**src/rtl/channel_initiator.sv**
```systemverilog
// Channel-side initiator: selects a CU, issues one command, then moves data over the bus-and-tag channel.
// Optional watchdog on tag responses is enabled with the CHANNEL_TIMEOUT_EN macro.
module channel_initiator #(
    parameter logic [15:0] TIMEOUT_CYCLES = 16'd1000
) (
    input  logic        clk,
    input  logic        reset,
    input  logic        start,
    input  logic [7:0]  dev_address,
    input  logic [7:0]  cmd,
    input  logic [15:0] byte_count,
    input  logic [7:0]  wr_data,
    input  logic        wr_valid,
    output logic        wr_ready,
    output logic [7:0]  rd_data,
    output logic        rd_valid,
    output logic [7:0]  status,
    output logic [15:0] xfer_count,
    output logic        busy,
    output logic        done,
    output logic        error,
    output logic [7:0]  bus_out,
    input  logic [7:0]  bus_in,
    output logic        operational_out,
    output logic        address_out,
    output logic        command_out,
    output logic        service_out,
    output logic        select_out,
    output logic        hold_out,
    output logic        suppress_out,
    input  logic        operational_in,
    input  logic        address_in,
    input  logic        status_in,
    input  logic        service_in,
    input  logic        request_in,
    input  logic        select_in
);
    typedef enum logic [3:0] {
        S_IDLE, S_SEL, S_ADDR, S_CMD, S_ISTAT, S_ISTAT_ACK, S_DATA,
        S_DACK, S_STOP, S_ESTAT, S_ESTAT_ACK, S_ABORT, S_FIN
    } state_t;

    state_t      state_q;
    logic [7:0]  dev_q;
    logic [7:0]  cmd_q;
    logic [15:0] bcnt_q;
    logic        is_read;
    logic        is_rw;
    logic        op_lost;
    logic        wd_expired;
    logic [15:0] xfer_inc;
    logic        unused_inputs;

    assign is_read       = (cmd_q == 8'h02);
    assign is_rw         = (cmd_q == 8'h01) || is_read;
    assign xfer_inc      = (xfer_count == 16'hFFFF) ? xfer_count : xfer_count + 16'd1;
    assign suppress_out  = 1'b0;
    assign unused_inputs = ^{request_in, select_in};

    // Once the CU has answered selection, losing operational_in is a protocol violation.
    assign op_lost = !operational_in &&
                     (state_q inside {S_ADDR, S_CMD, S_ISTAT, S_ISTAT_ACK, S_DATA,
                                      S_DACK, S_STOP, S_ESTAT, S_ESTAT_ACK});

`ifdef CHANNEL_TIMEOUT_EN
    state_t      last_q;
    logic [15:0] wdog_q;

    // The count is stale on the first cycle of a new state, so expiry is gated until it settles.
    assign wd_expired = (state_q == last_q) && (wdog_q >= TIMEOUT_CYCLES) &&
                        (state_q != S_IDLE) && (state_q != S_FIN);

    always_ff @(posedge clk) begin
        if (reset) begin
            last_q <= S_IDLE;
            wdog_q <= 16'd0;
        end else begin
            last_q <= state_q;
            if (state_q != last_q)
                wdog_q <= 16'd1;
            else if (wdog_q != 16'hFFFF)
                wdog_q <= wdog_q + 16'd1;
        end
    end
`else
    logic [15:0] unused_timeout;
    assign unused_timeout = TIMEOUT_CYCLES;
    assign wd_expired     = 1'b0;
`endif

    always_ff @(posedge clk) begin
        if (reset) begin
            state_q         <= S_IDLE;
            dev_q           <= 8'd0;
            cmd_q           <= 8'd0;
            bcnt_q          <= 16'd0;
            wr_ready        <= 1'b0;
            rd_data         <= 8'd0;
            rd_valid        <= 1'b0;
            status          <= 8'd0;
            xfer_count      <= 16'd0;
            busy            <= 1'b0;
            done            <= 1'b0;
            error           <= 1'b0;
            bus_out         <= 8'd0;
            operational_out <= 1'b0;
            address_out     <= 1'b0;
            command_out     <= 1'b0;
            service_out     <= 1'b0;
            select_out      <= 1'b0;
            hold_out        <= 1'b0;
        end else begin
            operational_out <= 1'b1;
            wr_ready        <= 1'b0;
            rd_valid        <= 1'b0;
            done            <= 1'b0;
            if (wd_expired) begin
                if (state_q == S_ABORT) begin
                    state_q <= S_FIN;
                end else begin
                    error       <= 1'b1;
                    address_out <= 1'b0;
                    command_out <= 1'b0;
                    service_out <= 1'b0;
                    select_out  <= 1'b0;
                    hold_out    <= 1'b0;
                    state_q     <= S_ABORT;
                end
            end else if (op_lost) begin
                error   <= 1'b1;
                state_q <= S_FIN;
            end else begin
                case (state_q)
                    S_IDLE: if (start) begin
                        dev_q       <= dev_address;
                        cmd_q       <= cmd;
                        bcnt_q      <= byte_count;
                        xfer_count  <= 16'd0;
                        error       <= 1'b0;
                        busy        <= 1'b1;
                        bus_out     <= dev_address;
                        address_out <= 1'b1;
                        select_out  <= 1'b1;
                        hold_out    <= 1'b1;
                        state_q     <= S_SEL;
                    end
                    S_SEL: if (operational_in) begin
                        address_out <= 1'b0;
                        state_q     <= S_ADDR;
                    end
                    S_ADDR: if (address_in) begin
                        if (bus_in != dev_q) begin
                            error       <= 1'b1;
                            command_out <= 1'b0;
                            service_out <= 1'b0;
                            select_out  <= 1'b0;
                            hold_out    <= 1'b0;
                            state_q     <= S_ABORT;
                        end else begin
                            bus_out     <= cmd_q;
                            command_out <= 1'b1;
                            state_q     <= S_CMD;
                        end
                    end
                    S_CMD: if (!address_in) begin
                        command_out <= 1'b0;
                        state_q     <= S_ISTAT;
                    end
                    S_ISTAT: if (status_in) begin
                        status      <= bus_in;
                        service_out <= 1'b1;
                        state_q     <= S_ISTAT_ACK;
                    end
                    S_ISTAT_ACK: if (!status_in) begin
                        service_out <= 1'b0;
                        // CU busy, or channel-end plus device-end already, means no data phase.
                        if (status[3] || (status[5:4] == 2'b11))
                            state_q <= S_FIN;
                        else if (is_rw)
                            state_q <= S_DATA;
                        else
                            state_q <= S_ESTAT;
                    end
                    S_DATA: begin
                        if (status_in) begin
                            if (service_in)
                                error <= 1'b1;
                            state_q <= S_ESTAT;
                        end else if (service_in) begin
                            if (xfer_count == bcnt_q) begin
                                command_out <= 1'b1;
                                state_q     <= S_STOP;
                            end else if (is_read) begin
                                rd_data     <= bus_in;
                                rd_valid    <= 1'b1;
                                xfer_count  <= xfer_inc;
                                service_out <= 1'b1;
                                state_q     <= S_DACK;
                            end else if (wr_valid) begin
                                bus_out     <= wr_data;
                                wr_ready    <= 1'b1;
                                xfer_count  <= xfer_inc;
                                service_out <= 1'b1;
                                state_q     <= S_DACK;
                            end
                        end
                    end
                    S_DACK: if (!service_in) begin
                        service_out <= 1'b0;
                        state_q     <= S_DATA;
                    end
                    S_STOP: if (!service_in) begin
                        command_out <= 1'b0;
                        state_q     <= S_ESTAT;
                    end
                    S_ESTAT: if (status_in) begin
                        status      <= bus_in;
                        service_out <= 1'b1;
                        state_q     <= S_ESTAT_ACK;
                    end
                    S_ESTAT_ACK: if (!status_in) begin
                        service_out <= 1'b0;
                        state_q     <= S_FIN;
                    end
                    S_ABORT: begin
                        address_out <= 1'b0;
                        command_out <= 1'b0;
                        service_out <= 1'b0;
                        select_out  <= 1'b0;
                        hold_out    <= 1'b0;
                        if (!operational_in)
                            state_q <= S_FIN;
                    end
                    S_FIN: begin
                        address_out <= 1'b0;
                        command_out <= 1'b0;
                        service_out <= 1'b0;
                        select_out  <= 1'b0;
                        hold_out    <= 1'b0;
                        busy        <= 1'b0;
                        done        <= 1'b1;
                        state_q     <= S_IDLE;
                    end
                    default: state_q <= S_IDLE;
                endcase
            end
        end
    end
endmodule

```
**config.mk**
```make
export PLATFORM = asap7
export DESIGN_NAME = channel_initiator
export DESIGN_NICKNAME = d
export VERILOG_FILES = /design/src/rtl/channel_initiator.sv
export SDC_FILE = /design/constraint.sdc
export NUM_CORES = 1
export LEC_CHECK = 0
export BUFFER_PORTS_ARGS = -buffer_cell BUFx3_ASAP7_75t_R
export CAP_MARGIN = 30
export CORE_MARGIN = 1.2
export CORE_UTILIZATION = 62
export CORNER = BC
export CTS_BUF_LIST = BUFx2_ASAP7_75t_R BUFx4_ASAP7_75t_R BUFx8_ASAP7_75t_R
export CTS_CLUSTER_DIAMETER = 50
export DETAILED_ROUTE_END_ITERATION = 8
export PLACE_DENSITY_LB_ADDON = 0.15
export SLEW_MARGIN = 15
export SYNTH_ARGS = -nofsm -noshare
export SYNTH_HDL_FRONTEND = slang
export SYNTH_SLANG_ARGS = --single-unit
```
**constraint.sdc**
```tcl
# times in ps, capacitances in fF
create_clock -name clk -period 835 [get_ports clk]
set_clock_uncertainty 15 [all_clocks]
set_input_delay 41.75 -clock clk [delete_from_list [all_inputs] [get_ports clk]]
set_output_delay 41.75 -clock clk [all_outputs]
set_load 0.5 [all_outputs]
```
After elaboration in Yosys (flattened, before gate mapping)
Cells that the tools add are included.
- register bits after elaboration: 86
- input port bits: 58
- output and inout bits: 52
- word-level logic and storage cells: 188
- add/subtract/negate cells: 1
- equal/unequal tests: 58
- muxes and demuxes: 72
- bitwise logic cells: 5
- reduce and logical (&&, ||, !) cells: 33
- operators by type and width (kind ; count):
    $mux 16 ; 7
    $mux 4 ; 20
    $mux 8 ; 8
    $pmux 4 s12 ; 1
    $ne 3x3->1 const B ; 15
    $ne 2x2->1 const B ; 18
    $pmux 16 s2 ; 1
    $mux 1 ; 28
    $reduce_and 13->1 ; 2
    $pmux 8 s3 ; 1
    $eq 4x4->1 const B ; 5
    $add 16x1->16 const B ; 1
    $eq 16x16->1 ; 1
    $eq 16x16->1 const B ; 1
    $eq 4x3->1 const B ; 4
    $reduce_and 6->1 ; 2
    $reduce_and 11->1 ; 1
    $reduce_and 10->1 ; 1
    $pmux 1 s3 ; 3
    $reduce_and 3->1 ; 3
    $reduce_bool 3->1 ; 3
    $reduce_bool 9->1 ; 1
    $eq 4x2->1 const B ; 2
    $eq 8x1->1 const B ; 1
    other kinds (28) ; 39

Depth between registers and ports, before layout
Gate-level depths: netlist of run 1.
- word-level depth: 8
- depth in mapped cells: 10
- gate-level depth less buffers: 7

Least setup slack after synthesis of run 1
No wires, ideal clock.
- kind: reg-to-reg
- from: register xfer_count[1]
- to: register xfer_count[0]
- library setup time: 15.1 ps
- arrival time: 246.0 ps
- data required time: 804.9 ps
- slack: 558.9 ps
- stages on the path, launching flop included: 9
- buffers on the path: 1
- clock period less this slack: 276.1 ps
- cell sequence: DFFHQNx1 -> OR5x1 -> OR4x2 -> OR4x1 -> OA211x2 -> NAND2x2 -> BUFx6f -> AND3x1 -> AO21x1
- word-level cells in the longest chain between the ends: 8
- elaborated cells on any way between the ends: 11
- those cells by class: eq/ne (3); mux (7); reduce/logical (1)
- RTL lines (element ; line ; source):
    from (decl) ; 18 ; output logic [15:0] xfer_count,
    from (signal assigned) ; 196 ; xfer_count <= xfer_inc;
    from (signal assigned) ; 202 ; xfer_count <= xfer_inc;
    $eq 16x16->1 ; 56 ; assign xfer_inc = (xfer_count == 16'hFFFF) ? xfer_count : xfer_count + 16'd1;
    $mux 16 ; 56 ;
    $mux 16 ; 199 ; end else if (wr_valid) begin
    $mux 16 ; 193 ; end else if (is_read) begin
    $mux 16 ; 190 ; if (xfer_count == bcnt_q) begin
    $mux 16 ; 189 ; end else if (service_in) begin
    $mux 16 ; 185 ; if (status_in) begin
    $pmux 16 s2 ; 133 ; case (state_q)
Parallel ways exist; a longest one is shown, timed or not. The select of a mux whose other input is x is not followed.
A chain may end at the register's enable or synchronous reset.

Final worst setup path of run 1
- from: register state_q[2]
- to: register bus_out[3]
- word-level cells in the longest chain between the ends: 5
- elaborated cells on any way between the ends: 24
- those cells by class: eq/ne (17); mux (1); bitwise (1); reduce/logical (5)
- RTL lines (element ; line ; source):
    from (decl) ; 43 ; state_t state_q;
    from (signal assigned) ; 93 ; state_q <= S_IDLE;
    from (signal assigned) ; 119 ; state_q <= S_FIN;
    from (signal assigned) ; 127 ; state_q <= S_ABORT;
    $eq 4x2->1 (tied with other cells) ; 62, 133 ;
    $reduce_bool 9->1 ; 62 ; (state_q inside {S_ADDR, S_CMD, S_ISTAT, S_ISTAT_ACK, S_DATA,
    $logic_and 1x1->1 ; 61 ; assign op_lost = !operational_in &&
    $not 1->1 (no line) ; n/a ;
    $reduce_and 10->1 (no line) ; n/a ;
    to (signal assigned) ; 141 ; bus_out <= dev_address;
    to (signal assigned) ; 160 ; bus_out <= cmd_q;
    to (signal assigned) ; 200 ; bus_out <= wr_data;
    to (decl) ; 22 ; output logic [7:0] bus_out,
Parallel ways exist; a longest one is shown, timed or not.

==> results of run 1 <==
-- worst register-to-register path: stages (launching register included) --
cell and delay [ps]:
DFFHQNx1_ASAP7_75t_R 93, INVx1_ASAP7_75t_R 105, OR3x1_ASAP7_75t_R 48, OAI21x1_ASAP7_75t_R 20, AOI221x1_ASAP7_75t_R 15, OA21x2_ASAP7_75t_R 33, OA211x2_ASAP7_75t_R 41, OA21x2_ASAP7_75t_R 17
-- area by class of cell --
type,instances,area share (%)
repair buffers,148,15.1
clock buffers,10,1.17
multi-input cells,371,47.1
flip-flops and latches,86,29.5
clock inverters,4,0.361
tie cells,1,0.0515
inverters,76,3.92
well taps,78,2.68
-- final timing paths --
| kind | start | end | slack [ps] | cells after the start |
|---|---|---|---|---|
| worst min register to register | xfer_count[14] | xfer_count[14] | 33 | 1 |
| worst max-delay path | state_q[2] | bus_out[3] | 447 | 7 |
| worst min-delay path | reset | xfer_count[10] | 2 | 2 |
| worst max register to register | state_q[2] | bus_out[3] | 447 | 7 |
-- cells by family (layout without fill, tap and decap cells) --
kind of cell,Yosys count,after routing,share of synthesized area [%]
AO/OA/AOI/OAI,176,176,27.8
other,1,1,0.0609
AND/OR/NAND/NOR,169,169,22.0
buffers and inverters,119,238,9.45
XOR/XNOR,26,26,5.80
flip-flops,86,86,34.9
-- routing by layer --
layer  vias up  part of all wire (%)  routed length, um
M1        2242                     -                  -
M2        3116                    36                568
M3         406                    49                787
M4          84                    10                166
M5           0                   4.9                 78
M6           0                     0                  0
M7           -                     0                  0
-- through the flow --
stage | setup WS, ps | utilization [%] | hold slack [ps] | std cells | area [um^2]
2_1_floorplan | 559 | - | 28.9 | 577 | 71.9
3_3_place_gp | 446 | 71.1 | 32.0 | 719 | 80.1
3_5_place_dp | 441 | 71.1 | 32.2 | 719 | 80.1
4_1_cts | 446 | 74.8 | 2.02 | 772 | 84.2
5_1_grt | 437 | 75.4 | 2.35 | 774 | 84.9
6_report | 447 | 75.4 | 2.22 | 774 | 84.9
-- power by group --
| group | internal [mW] | switching, mW | total [mW] |
|---|---|---|---|
| Clock | 0.0300 | 0.0535 | 0.0835 |
| Combinational | 0.175 | 0.143 | 0.318 |
| Sequential | 0.217 | 0.0409 | 0.258 |
| Total | 0.422 | 0.237 | 0.659 |
-- registers in the layout, summed over array words and instances, names as in the netlist, 4 cells and up --
| register | flops |
|---|---|
| bcnt_q | 16 |
| xfer_count | 16 |
| bus_out | 8 |
| cmd_q | 8 |
| dev_q | 8 |
| rd_data | 8 |
| status | 8 |
| state_q | 4 |
-- what timing repair did --
action | 4_1_cts | 5_1_grt
gates resized for setup | 0 | 0
endpoints found under the hold margin | 46 | 0
setup buffers | 0 | 0
hold buffers | 39 | 0
-- layout by cell type, fill, tap and decap left out, types with 8 or more instances in the layout --
| master | netlist | final |
|---|---|---|
| NAND2x1_ASAP7_75t_R | 58 | 57 |
| NOR2x1_ASAP7_75t_R | 23 | 23 |
| BUFx2_ASAP7_75t_R | 35 | 40 |
| DFFHQNx1_ASAP7_75t_R | 86 | 86 |
| AO32x1_ASAP7_75t_R | 11 | 11 |
| OR4x1_ASAP7_75t_R | 11 | 11 |
| OA211x2_ASAP7_75t_R | 77 | 77 |
| BUFx4_ASAP7_75t_R | 1 | 9 |
| OR2x2_ASAP7_75t_R | 11 | 11 |
| OA21x2_ASAP7_75t_R | 24 | 24 |
| AND4x1_ASAP7_75t_R | 8 | 8 |
| BUFx3_ASAP7_75t_R | 3 | 107 |
| AO21x1_ASAP7_75t_R | 34 | 34 |
| OR3x1_ASAP7_75t_R | 17 | 17 |
| OAI21x1_ASAP7_75t_R | 8 | 8 |
| XOR2x2_ASAP7_75t_R | 26 | 26 |
| AND2x2_ASAP7_75t_R | 11 | 11 |
| AND3x1_ASAP7_75t_R | 12 | 12 |
| INVx1_ASAP7_75t_R | 76 | 76 |
==> impl_metrics.py, run 1 <==
metrics = {
    "run_status": {
        "run_status": "completed",
    },
    "drt": {
        "via_per_inst": 7.56,
        "detail_route.first_pass.iterations": 4,
        "detail_route.iter0.violations": 273,
        "routedWlPerCell_um": 2.07,
        "ant_nets_after_route": 0,
        "route.final.wire_length_mm": 1.60,
        "routed-via-count": 5848,
        "drt_drc_violations_left": 0,
    },
    "yosys": {
        "asyncSetResetFlopFracSynth_pct": 0,
        "synthesis.nets": 635,
        "synthFlopType": "DFFHQNx1_ASAP7_75t_R",
        "yosys.cell_types.count": 37,
        "netlist.area_leader.share_pct": 34.9,
        "yosysTopAreaCell": "DFFHQNx1_ASAP7_75t_R",
        "synth_warn": 1,
        "synth.most_common_cell": "DFFHQNx1_ASAP7_75t_R",
        "most_frequent_cells_after_synthesis": "86 x DFFHQNx1_ASAP7_75t_R, 77 x OA211x2_ASAP7_75t_R, 76 x INVx1_ASAP7_75t_R",
        "synth_top_cells_by_area": "DFFHQNx1_ASAP7_75t_R 35%, OA211x2_ASAP7_75t_R 12%, NAND2x1_ASAP7_75t_R 7.1%, XOR2x2_ASAP7_75t_R 5.8%, INVx1_ASAP7_75t_R 4.6%",
        "synthesized_instance_count": 577,
        "synth-seq-area-share_pct": 34.9,
        "syn_area_per_cell_um2": 0.125,
        "synthesis.area_um2": 71.9,
        "synth_seq_cells": 86,
    },
    "power": {
        "p_leak_nw": 56.3,
        "worst_vdd_rail_ir_drop_mv": 5.63,
        "total_power_mw": 0.659,
        "powerDensity_mw_per_mm2": 7770,
    },
    "final_layout": {
        "layout-area-overhead-vs-synth_pct": 18.1,
        "finalNetCount": 751,
        "seqCellArea_um2": 25.1,
        "antennaDiodeCount": 0,
        "multi_input_comb_area_um2": 40.0,
        "final_layout_size_suffix_gt1_share_pct": 45.8,
        "fillers": 585,
    },
    "timing": {
        "grt_setup_unrepaired": "false",
        "tightest_slew_ps": 174,
        "final_min_period_over_clock_period_pct": 46.5,
        "timing.final.crit_period_ps": 388,
        "finalMaxSlewViolations": 0,
        "report.final.hold_viol_count": 0,
        "fmax_mhz": 2580,
        "timing.final.setup_violations": 0,
        "tns_ps": 0,
        "max_slew_headroom_pct": 45.7,
    },
    "floorplanning": {
        "die_area_um2": 173,
        "floorplan.die.width_um": 13.2,
        "placement_row_count": 39,
        "number_of_top_level_pins": 110,
        "core_area_um2": 113,
        "die_h_um": 13.2,
        "initial_utilization_pct": 63.8,
    },
    "setup_path": {
        "critical-path-slowest-cell": "INVx1_ASAP7_75t_R",
        "timing.critical_path.arrival_ps": 420,
        "timing.setup.critical_path_class": "register to register",
        "timing.critical_path.fanout_max": 28,
        "worst_path_max_stage_delay_ps": 101,
        "crit_required_ps": 867,
        "timing.critical_path.buf_inv": 1,
        "sequence_of_cells_on_the_critical_path": "INVx1 > OR3x1 > OAI21x1 > AOI221x1 > OA21x2 > OA211x2 > OA21x2",
        "endpoint_kind": "register",
        "worstSetupStartpointType": "register",
        "cp_common_cell": "OA21x2_ASAP7_75t_R",
        "worst_path_dominant_cell_family": "compound AO/OA/AOI/OAI gates",
    },
    "placement": {
        "routabilityCongestion": 0.565,
        "portBuffers": 106,
        "detailed_place_hpwl_mm": 1.15,
    },
    "clock_network": {
        "numClockSinks": 86,
        "cts.htree.levels": 3,
        "cts_made_buffers": 9,
        "tritoncts": "built",
        "cts_root_buf": "BUFx4_ASAP7_75t_R",
        "worstSkewPairLatency_ps": 48,
        "cts.reportedPaths.clkPinSlew_ps": 19,
        "max-clock-path-buffers": 2,
    },
    "global_routing": {
        "grt.total_usage_pct": 10.9,
        "global_route.overflow_total": 0,
        "grtUsagem4_pct": 3.20,
        "use_m2_pct": 24.3,
        "grt_first_pass_wirelength_mm": 2.55,
        "globalRoute.busiestLayer": "M2",
        "grt_max_degree": 70,
        "grt_pass1_vias": 5311,
        "gr-usage-m3_pct": 21.7,
    },
    "flow_run": {
        "maxCapViolations": 0,
    },
    "hold_path": {
        "path_class_of_the_lowest_slack_min_delay_path": "input pin to register",
    },
}
(Power assumes the default switching activity.)
==> run 2, diff against run 1 <==
--- a/config.mk
+++ b/config.mk
@@ -8,7 +8,7 @@
 export BUFFER_PORTS_ARGS = -buffer_cell BUFx3_ASAP7_75t_R
 export CAP_MARGIN = 30
 export CORE_MARGIN = 1.2
-export CORE_UTILIZATION = 62
+export CORE_UTILIZATION = 52
 export CORNER = BC
 export CTS_BUF_LIST = BUFx2_ASAP7_75t_R BUFx4_ASAP7_75t_R BUFx8_ASAP7_75t_R
 export CTS_CLUSTER_DIAMETER = 50
==> constraint.sdc (replaced) <==
# times in ps, capacitances in fF
create_clock -name clk -period 355 [get_ports clk]
set_clock_uncertainty 15 [all_clocks]
set_input_delay 17.75 -clock clk [delete_from_list [all_inputs] [get_ports clk]]
set_output_delay 17.75 -clock clk [all_outputs]
set_load 0.5 [all_outputs]
==> impl_metrics.py, run 2 (synthesis gave the netlist of run 1 again) <==
metrics = {
    "setup_path": {
        "timing.critical_path.arrival_ps": 342,
        "critical-path-slowest-cell": "DFFHQNx1_ASAP7_75t_R",
        "reg2reg_setup_slack_ps": 41,
        "timing.setup.critical_path_class": "register to register",
        "sequence_of_cells_on_the_critical_path": "BUFx3 > AND4x1 > NAND2x2 > BUFx6f > AO221x1 > AO21x1 > AOI21x1 > BUFx2",
        "worstSetupStartpointType": "register",
        "timing.critical_path.fanout_max": 67,
        "crit-reg2reg-launch": "state_q[2]",
        "crit-reg2reg-capture": "error",
        "endpoint_kind": "register",
        "crit_required_ps": 383,
        "worst_path_max_stage_delay_ps": 79,
        "reg2reg_depth": 8,
    },
    "hold_path": {
        "holdPathEnd": "wr_ready",
        "path_class_of_the_lowest_slack_min_delay_path": "input pin to register",
        "min-delay-start": "service_in",
        "hold_depth": 5,
    },
    "final_layout": {
        "leading_cell_type_in_the_layout_fill_and_taps_excluded": "BUFx2_ASAP7_75t_R",
        "antennaDiodeCount": 0,
        "finalCoreUtilization_pct": 70.6,
        "seqCellArea_um2": 25.1,
        "layout_top_registers": "bcnt_q: 16 flops, xfer_count: 16 flops",
        "final_layout_size_suffix_gt1_share_pct": 53.3,
        "layout-area-overhead-vs-synth_pct": 30.0,
        "layout.cell_area.non_filler_um2": 93.4,
        "fillers": 642,
        "finalNetCount": 860,
        "most-common-layout-cells": "142 x BUFx2_ASAP7_75t_R, 115 x BUFx3_ASAP7_75t_R, 86 x DFFHQNx1_ASAP7_75t_R",
        "multi_input_comb_area_um2": 40.0,
    },
    "floorplanning": {
        "number_of_top_level_pins": 110,
        "die_area_um2": 200,
        "die_h_um": 14.2,
        "initial_utilization_pct": 54.3,
        "core_area_um2": 132,
        "floorplan.die.width_um": 14.2,
        "placement_row_count": 42,
    },
    "timing": {
        "worst_hold_slack_across_all_endpoints_ps": 3.80,
        "max_slew_headroom_pct": 49.2,
        "timing.final.crit_period_ps": 314,
        "report.final.hold_viol_count": 0,
        "final_critical_path_setup_slack_ps": 40.9,
        "timing.final.setup_violations": 0,
        "finalMaxSlewViolations": 0,
        "final_min_period_over_clock_period_pct": 88.5,
        "fmax_mhz": 3180,
        "tns_ps": 0,
        "tightest_slew_ps": 163,
        "grt_setup_unrepaired": "false",
    },
    "global_routing": {
        "grt.total_usage_pct": 11.1,
        "grt_pass1_vias": 5927,
        "grt_max_degree": 68,
        "global_route.overflow_total": 0,
        "grt_first_pass_wirelength_mm": 2.83,
    },
    "placement": {
        "routabilityCongestion": 0.532,
        "detailed_place_hpwl_mm": 1.20,
        "postPlaceCellArea_um2": 81.1,
        "portBuffers": 106,
        "preCtsSetupSlack_ps": 56.8,
    },
    "clock_network": {
        "cts.htree.levels": 3,
        "cts_resized": 0,
        "cts_made_buffers": 9,
        "worstSkewPairLatency_ps": 49,
        "cts_root_buf": "BUFx4_ASAP7_75t_R",
        "cts.reportedPaths.clkPinSlew_ps": 19,
        "post-cts-setup-buffer-count": 0,
        "numClockSinks": 86,
        "postCtsHoldBufs": 139,
        "tritoncts": "built",
        "max-clock-path-buffers": 2,
    },
    "power": {
        "worst_vdd_rail_ir_drop_mv": 5.22,
        "powerDensity_mw_per_mm2": 17900,
        "p_leak_nw": 61.6,
    },
    "run_status": {
        "run_status": "completed",
    },
    "drt": {
        "detail_route.first_pass.iterations": 4,
        "routedWlPerCell_um": 2.03,
        "drt_drc_violations_left": 0,
        "via_per_inst": 7.09,
        "route.final.wire_length_mm": 1.81,
        "ant_nets_after_route": 0,
        "routed-via-count": 6314,
        "detail_route.iter0.violations": 209,
    },
    "flow_run": {
        "maxCapViolations": 0,
    },
}
==> run 2: cell count changes in the layout (fill, tap and decap cells not counted), sizes merged <==
cell and delta:
BUF +112, INV -2, CKINVDC +1
==> run 2: worst max-delay path: cells and delay by family (launching register included) <==
kind,cells,cell delay (ps)
and+or+nand+nor,2,44
DFF,1,79
AOI/OAI and AO/OA,3,59
buffers and inverters,3,66
==> run 2: how the worst max path moves through the flow <==
stage | from | to | slack (ps) | cells past startpoint
2_1_floorplan | xfer_count[1] | xfer_count[0] | 79 | 8
3_3_place_gp | state_q[2] | bus_out[3] | 61 | 6
3_5_place_dp | state_q[2] | bus_out[6] | 57 | 7
4_1_cts | xfer_count[5] | rd_data[5] | 51 | 8
5_1_grt | xfer_count[5] | rd_data[5] | 40 | 8
6_report | state_q[2] | error | 41 | 8
==> run 2: area by class of cell <==
class                   count  area share, %
tie cells                   1         0.0468
inverters                  76           3.56
clock inverters             3          0.546
flip-flops and latches     86           26.8
multi-input cells         371           42.8
well taps                  84           2.62
repair buffers            257           21.9
clock buffers              13           1.62
==> run 2: power breakdown <==
| part | switching [mW] | internal, mW | leakage (nW) |
|---|---|---|---|
| sequential | 0.0838 | 0.510 | 14.0 |
| clock | 0.136 | 0.109 | 1.43 |
| combinational | 0.370 | 0.462 | 46.1 |
==> run 2: routing by layer <==
| layer | up-vias | routed length (um) | GRT usage [%] |
|---|---|---|---|
| M1 | 2462 | - | - |
| M2 | 3356 | 645 | 24.1 |
| M3 | 408 | 902 | 23.0 |
| M4 | 88 | 181 | 2.57 |
| M5 | 0 | 83 | 4.32 |
| M6 | 0 | 0 | 0 |
| M7 | - | 0 | 0 |
==> run 2: stage by stage <==
stage	cells	total power, mW
CTS	889	1.65
floorplan	577	1.24
finish	891	1.67
global route	891	1.71
global placement	734	1.34
detailed placement	734	1.35
==> run 3, diff against run 2 <==
--- a/config.mk
+++ b/config.mk
@@ -8,9 +8,9 @@
 export BUFFER_PORTS_ARGS = -buffer_cell BUFx3_ASAP7_75t_R
 export CAP_MARGIN = 30
 export CORE_MARGIN = 1.2
-export CORE_UTILIZATION = 52
+export CORE_UTILIZATION = 58
 export CORNER = BC
-export CTS_BUF_LIST = BUFx2_ASAP7_75t_R BUFx4_ASAP7_75t_R BUFx8_ASAP7_75t_R
+export CTS_BUF_LIST = BUFx2_ASAP7_75t_R
 export CTS_CLUSTER_DIAMETER = 50
 export DETAILED_ROUTE_END_ITERATION = 8
 export PLACE_DENSITY_LB_ADDON = 0.15
==> constraint.sdc (replaced) <==
# times in ps, capacitances in fF
create_clock -name clk -period 315 [get_ports clk]
set_clock_uncertainty 15 [all_clocks]
set_input_delay 15.75 -clock clk [delete_from_list [all_inputs] [get_ports clk]]
set_output_delay 15.75 -clock clk [all_outputs]
set_load 0.5 [all_outputs]
==> impl_metrics.py, run 3 (synthesis gave the netlist of run 1 again) <==
metrics = {
    "clock_network": {
        "max-clock-path-buffers": 2,
        "post-cts-setup-buffer-count": 0,
        "cts.htree.levels": 3,
        "tritoncts": "built",
        "cts.reportedPaths.clkPinSlew_ps": 32,
        "worstSkewPairLatency_ps": 53,
        "postCtsHoldBufs": 142,
        "cts_resized": 0,
        "numClockSinks": 86,
        "cts_made_buffers": 9,
        "cts_root_buf": "BUFx2_ASAP7_75t_R",
    },
    "drt": {
        "ant_nets_after_route": 0,
        "routedWlPerCell_um": 2.12,
        "via_per_inst": 7.29,
        "drt_drc_violations_left": 0,
        "wirelength_m2_um": 614,
        "route.m3.wl_um": 999,
        "m4WireLength_um": 230,
        "route.final.wire_length_mm": 1.92,
        "detail_route.first_pass.iterations": 4,
        "routed-via-count": 6597,
        "detail_route.iter0.violations": 179,
    },
    "placement": {
        "detailed_place_hpwl_mm": 1.22,
        "portBuffers": 106,
        "routabilityCongestion": 0.566,
    },
    "floorplanning": {
        "die_h_um": 13.5,
        "core_area_um2": 120,
        "floorplan.die.width_um": 13.5,
        "die_area_um2": 183,
        "number_of_top_level_pins": 110,
        "initial_utilization_pct": 60.1,
        "placement_row_count": 40,
    },
    "timing": {
        "timing.final.crit_period_ps": 292,
        "tns_ps": 0,
        "report.final.hold_viol_count": 0,
        "max_slew_headroom_pct": 59.2,
        "fmax_mhz": 3420,
        "timing.final.setup_violations": 0,
        "grt_setup_unrepaired": "false",
        "worst_hold_slack_across_all_endpoints_ps": 2.08,
        "finalMaxSlewViolations": 0,
        "tightest_slew_ps": 130,
        "final_min_period_over_clock_period_pct": 92.7,
    },
    "global_routing": {
        "use_m2_pct": 26.8,
        "grt_pass1_vias": 6155,
        "globalRoute.busiestLayer": "M3",
        "gr-usage-m3_pct": 27.1,
        "grt_first_pass_wirelength_mm": 2.97,
        "grtUsagem4_pct": 3.63,
        "global_route.overflow_total": 0,
        "grt.total_usage_pct": 12.7,
        "grt_max_degree": 50,
    },
    "hold_path": {
        "path_class_of_the_lowest_slack_min_delay_path": "input pin to register",
    },
    "setup_path": {
        "crit-reg2reg-capture": "xfer_count[10]",
        "crit-reg2reg-launch": "xfer_count[3]",
        "timing.setup.critical_path_class": "register to register",
        "endpoint": "xfer_count[10]",
        "worstSetupStartpointType": "register",
        "timing.critical_path.arrival_ps": 323,
        "crit_required_ps": 345,
        "reg2reg_depth": 8,
        "timing.critical_path.fanout_max": 17,
        "crit_start": "xfer_count[3]",
        "endpoint_kind": "register",
        "reg2reg_setup_slack_ps": 23,
    },
    "power": {
        "p_leak_nw": 62.5,
        "worst_vdd_rail_ir_drop_mv": 9.30,
        "powerDensity_mw_per_mm2": 19500,
        "total_power_mw": 1.83,
    },
    "final_layout": {
        "layout_top_registers": "bcnt_q: 16 flops, xfer_count: 16 flops",
        "leading_cell_type_in_the_layout_fill_and_taps_excluded": "BUFx2_ASAP7_75t_R",
        "layout-area-overhead-vs-synth_pct": 30.9,
        "fillers": 532,
        "most-common-layout-cells": "159 x BUFx2_ASAP7_75t_R, 126 x BUFx3_ASAP7_75t_R, 86 x DFFHQNx1_ASAP7_75t_R",
        "multi_input_comb_area_um2": 40.0,
        "seqCellArea_um2": 25.1,
        "finalNetCount": 878,
        "antennaDiodeCount": 0,
        "final_layout_size_suffix_gt1_share_pct": 54.3,
    },
    "flow_run": {
        "maxCapViolations": 0,
    },
    "run_status": {
        "run_status": "completed",
    },
}
[run 3: changes by cell type in the layout (fill, tap and decap cells not counted), sizes merged]
| cell | change |
|---|---|
| BUF | +15 |
| INV | +3 |
[run 3: cell type report]
cell class / count / area share (%)
Clock inverter: 6 / 0.713
Tie cell: 1 / 0.0465
Sequential cell: 86 / 26.7
Inverter: 76 / 3.53
Tap cell: 80 / 2.48
Clock buffer: 10 / 0.775
Timing Repair Buffer: 275 / 23.3
Multi-Input combinational cell: 371 / 42.5
[run 3: how the worst min path moves through the flow]
stage	cells after the start	end	start
floorplan	1	bcnt_q[0]	byte_count[0]
global placement	2	bcnt_q[8]	byte_count[8]
detailed placement	2	bcnt_q[6]	byte_count[6]
CTS	5	state_q[2]	status_in
global route	5	state_q[2]	status_in
finish	5	state_q[2]	status_in
[run 3: per-stage QoR]
stage               instances  cell area (um^2)  worst slack [ps]  util [%]
floorplan                 577              71.9              38.9         -
global placement          740              81.8              33.3      68.4
detailed placement        740              81.8              31.0      68.4
CTS                       898              93.6              27.8      78.3
global route              905              94.1              18.8      78.7
finish                    905              94.1              22.9      78.7
[run 3: power by group]
part	internal, mW	total (mW)	switching [mW]
sequential	0.575	0.658	0.0833
combinational	0.522	0.961	0.440
clock	0.0537	0.213	0.159
[run 3: critical path: stages, from the launching register on]
cell                  delay [ps]
DFFHQNx1_ASAP7_75t_R          51
OR5x1_ASAP7_75t_R             44
OR4x2_ASAP7_75t_R             42
OR4x1_ASAP7_75t_R             28
OA211x2_ASAP7_75t_R           30
NAND2x2_ASAP7_75t_R           28
AOI21x1_ASAP7_75t_R           14
OAI22x1_ASAP7_75t_R           13
BUFx2_ASAP7_75t_R             16
[run 3: per-layer routing]
layer / up-vias / part of all wire [%]
M5: 2 / 3.9
M6: 0 / 0
M2: 3453 / 32
M7: - / 0
M4: 86 / 12
M1: 2498 / -
M3: 558 / 52
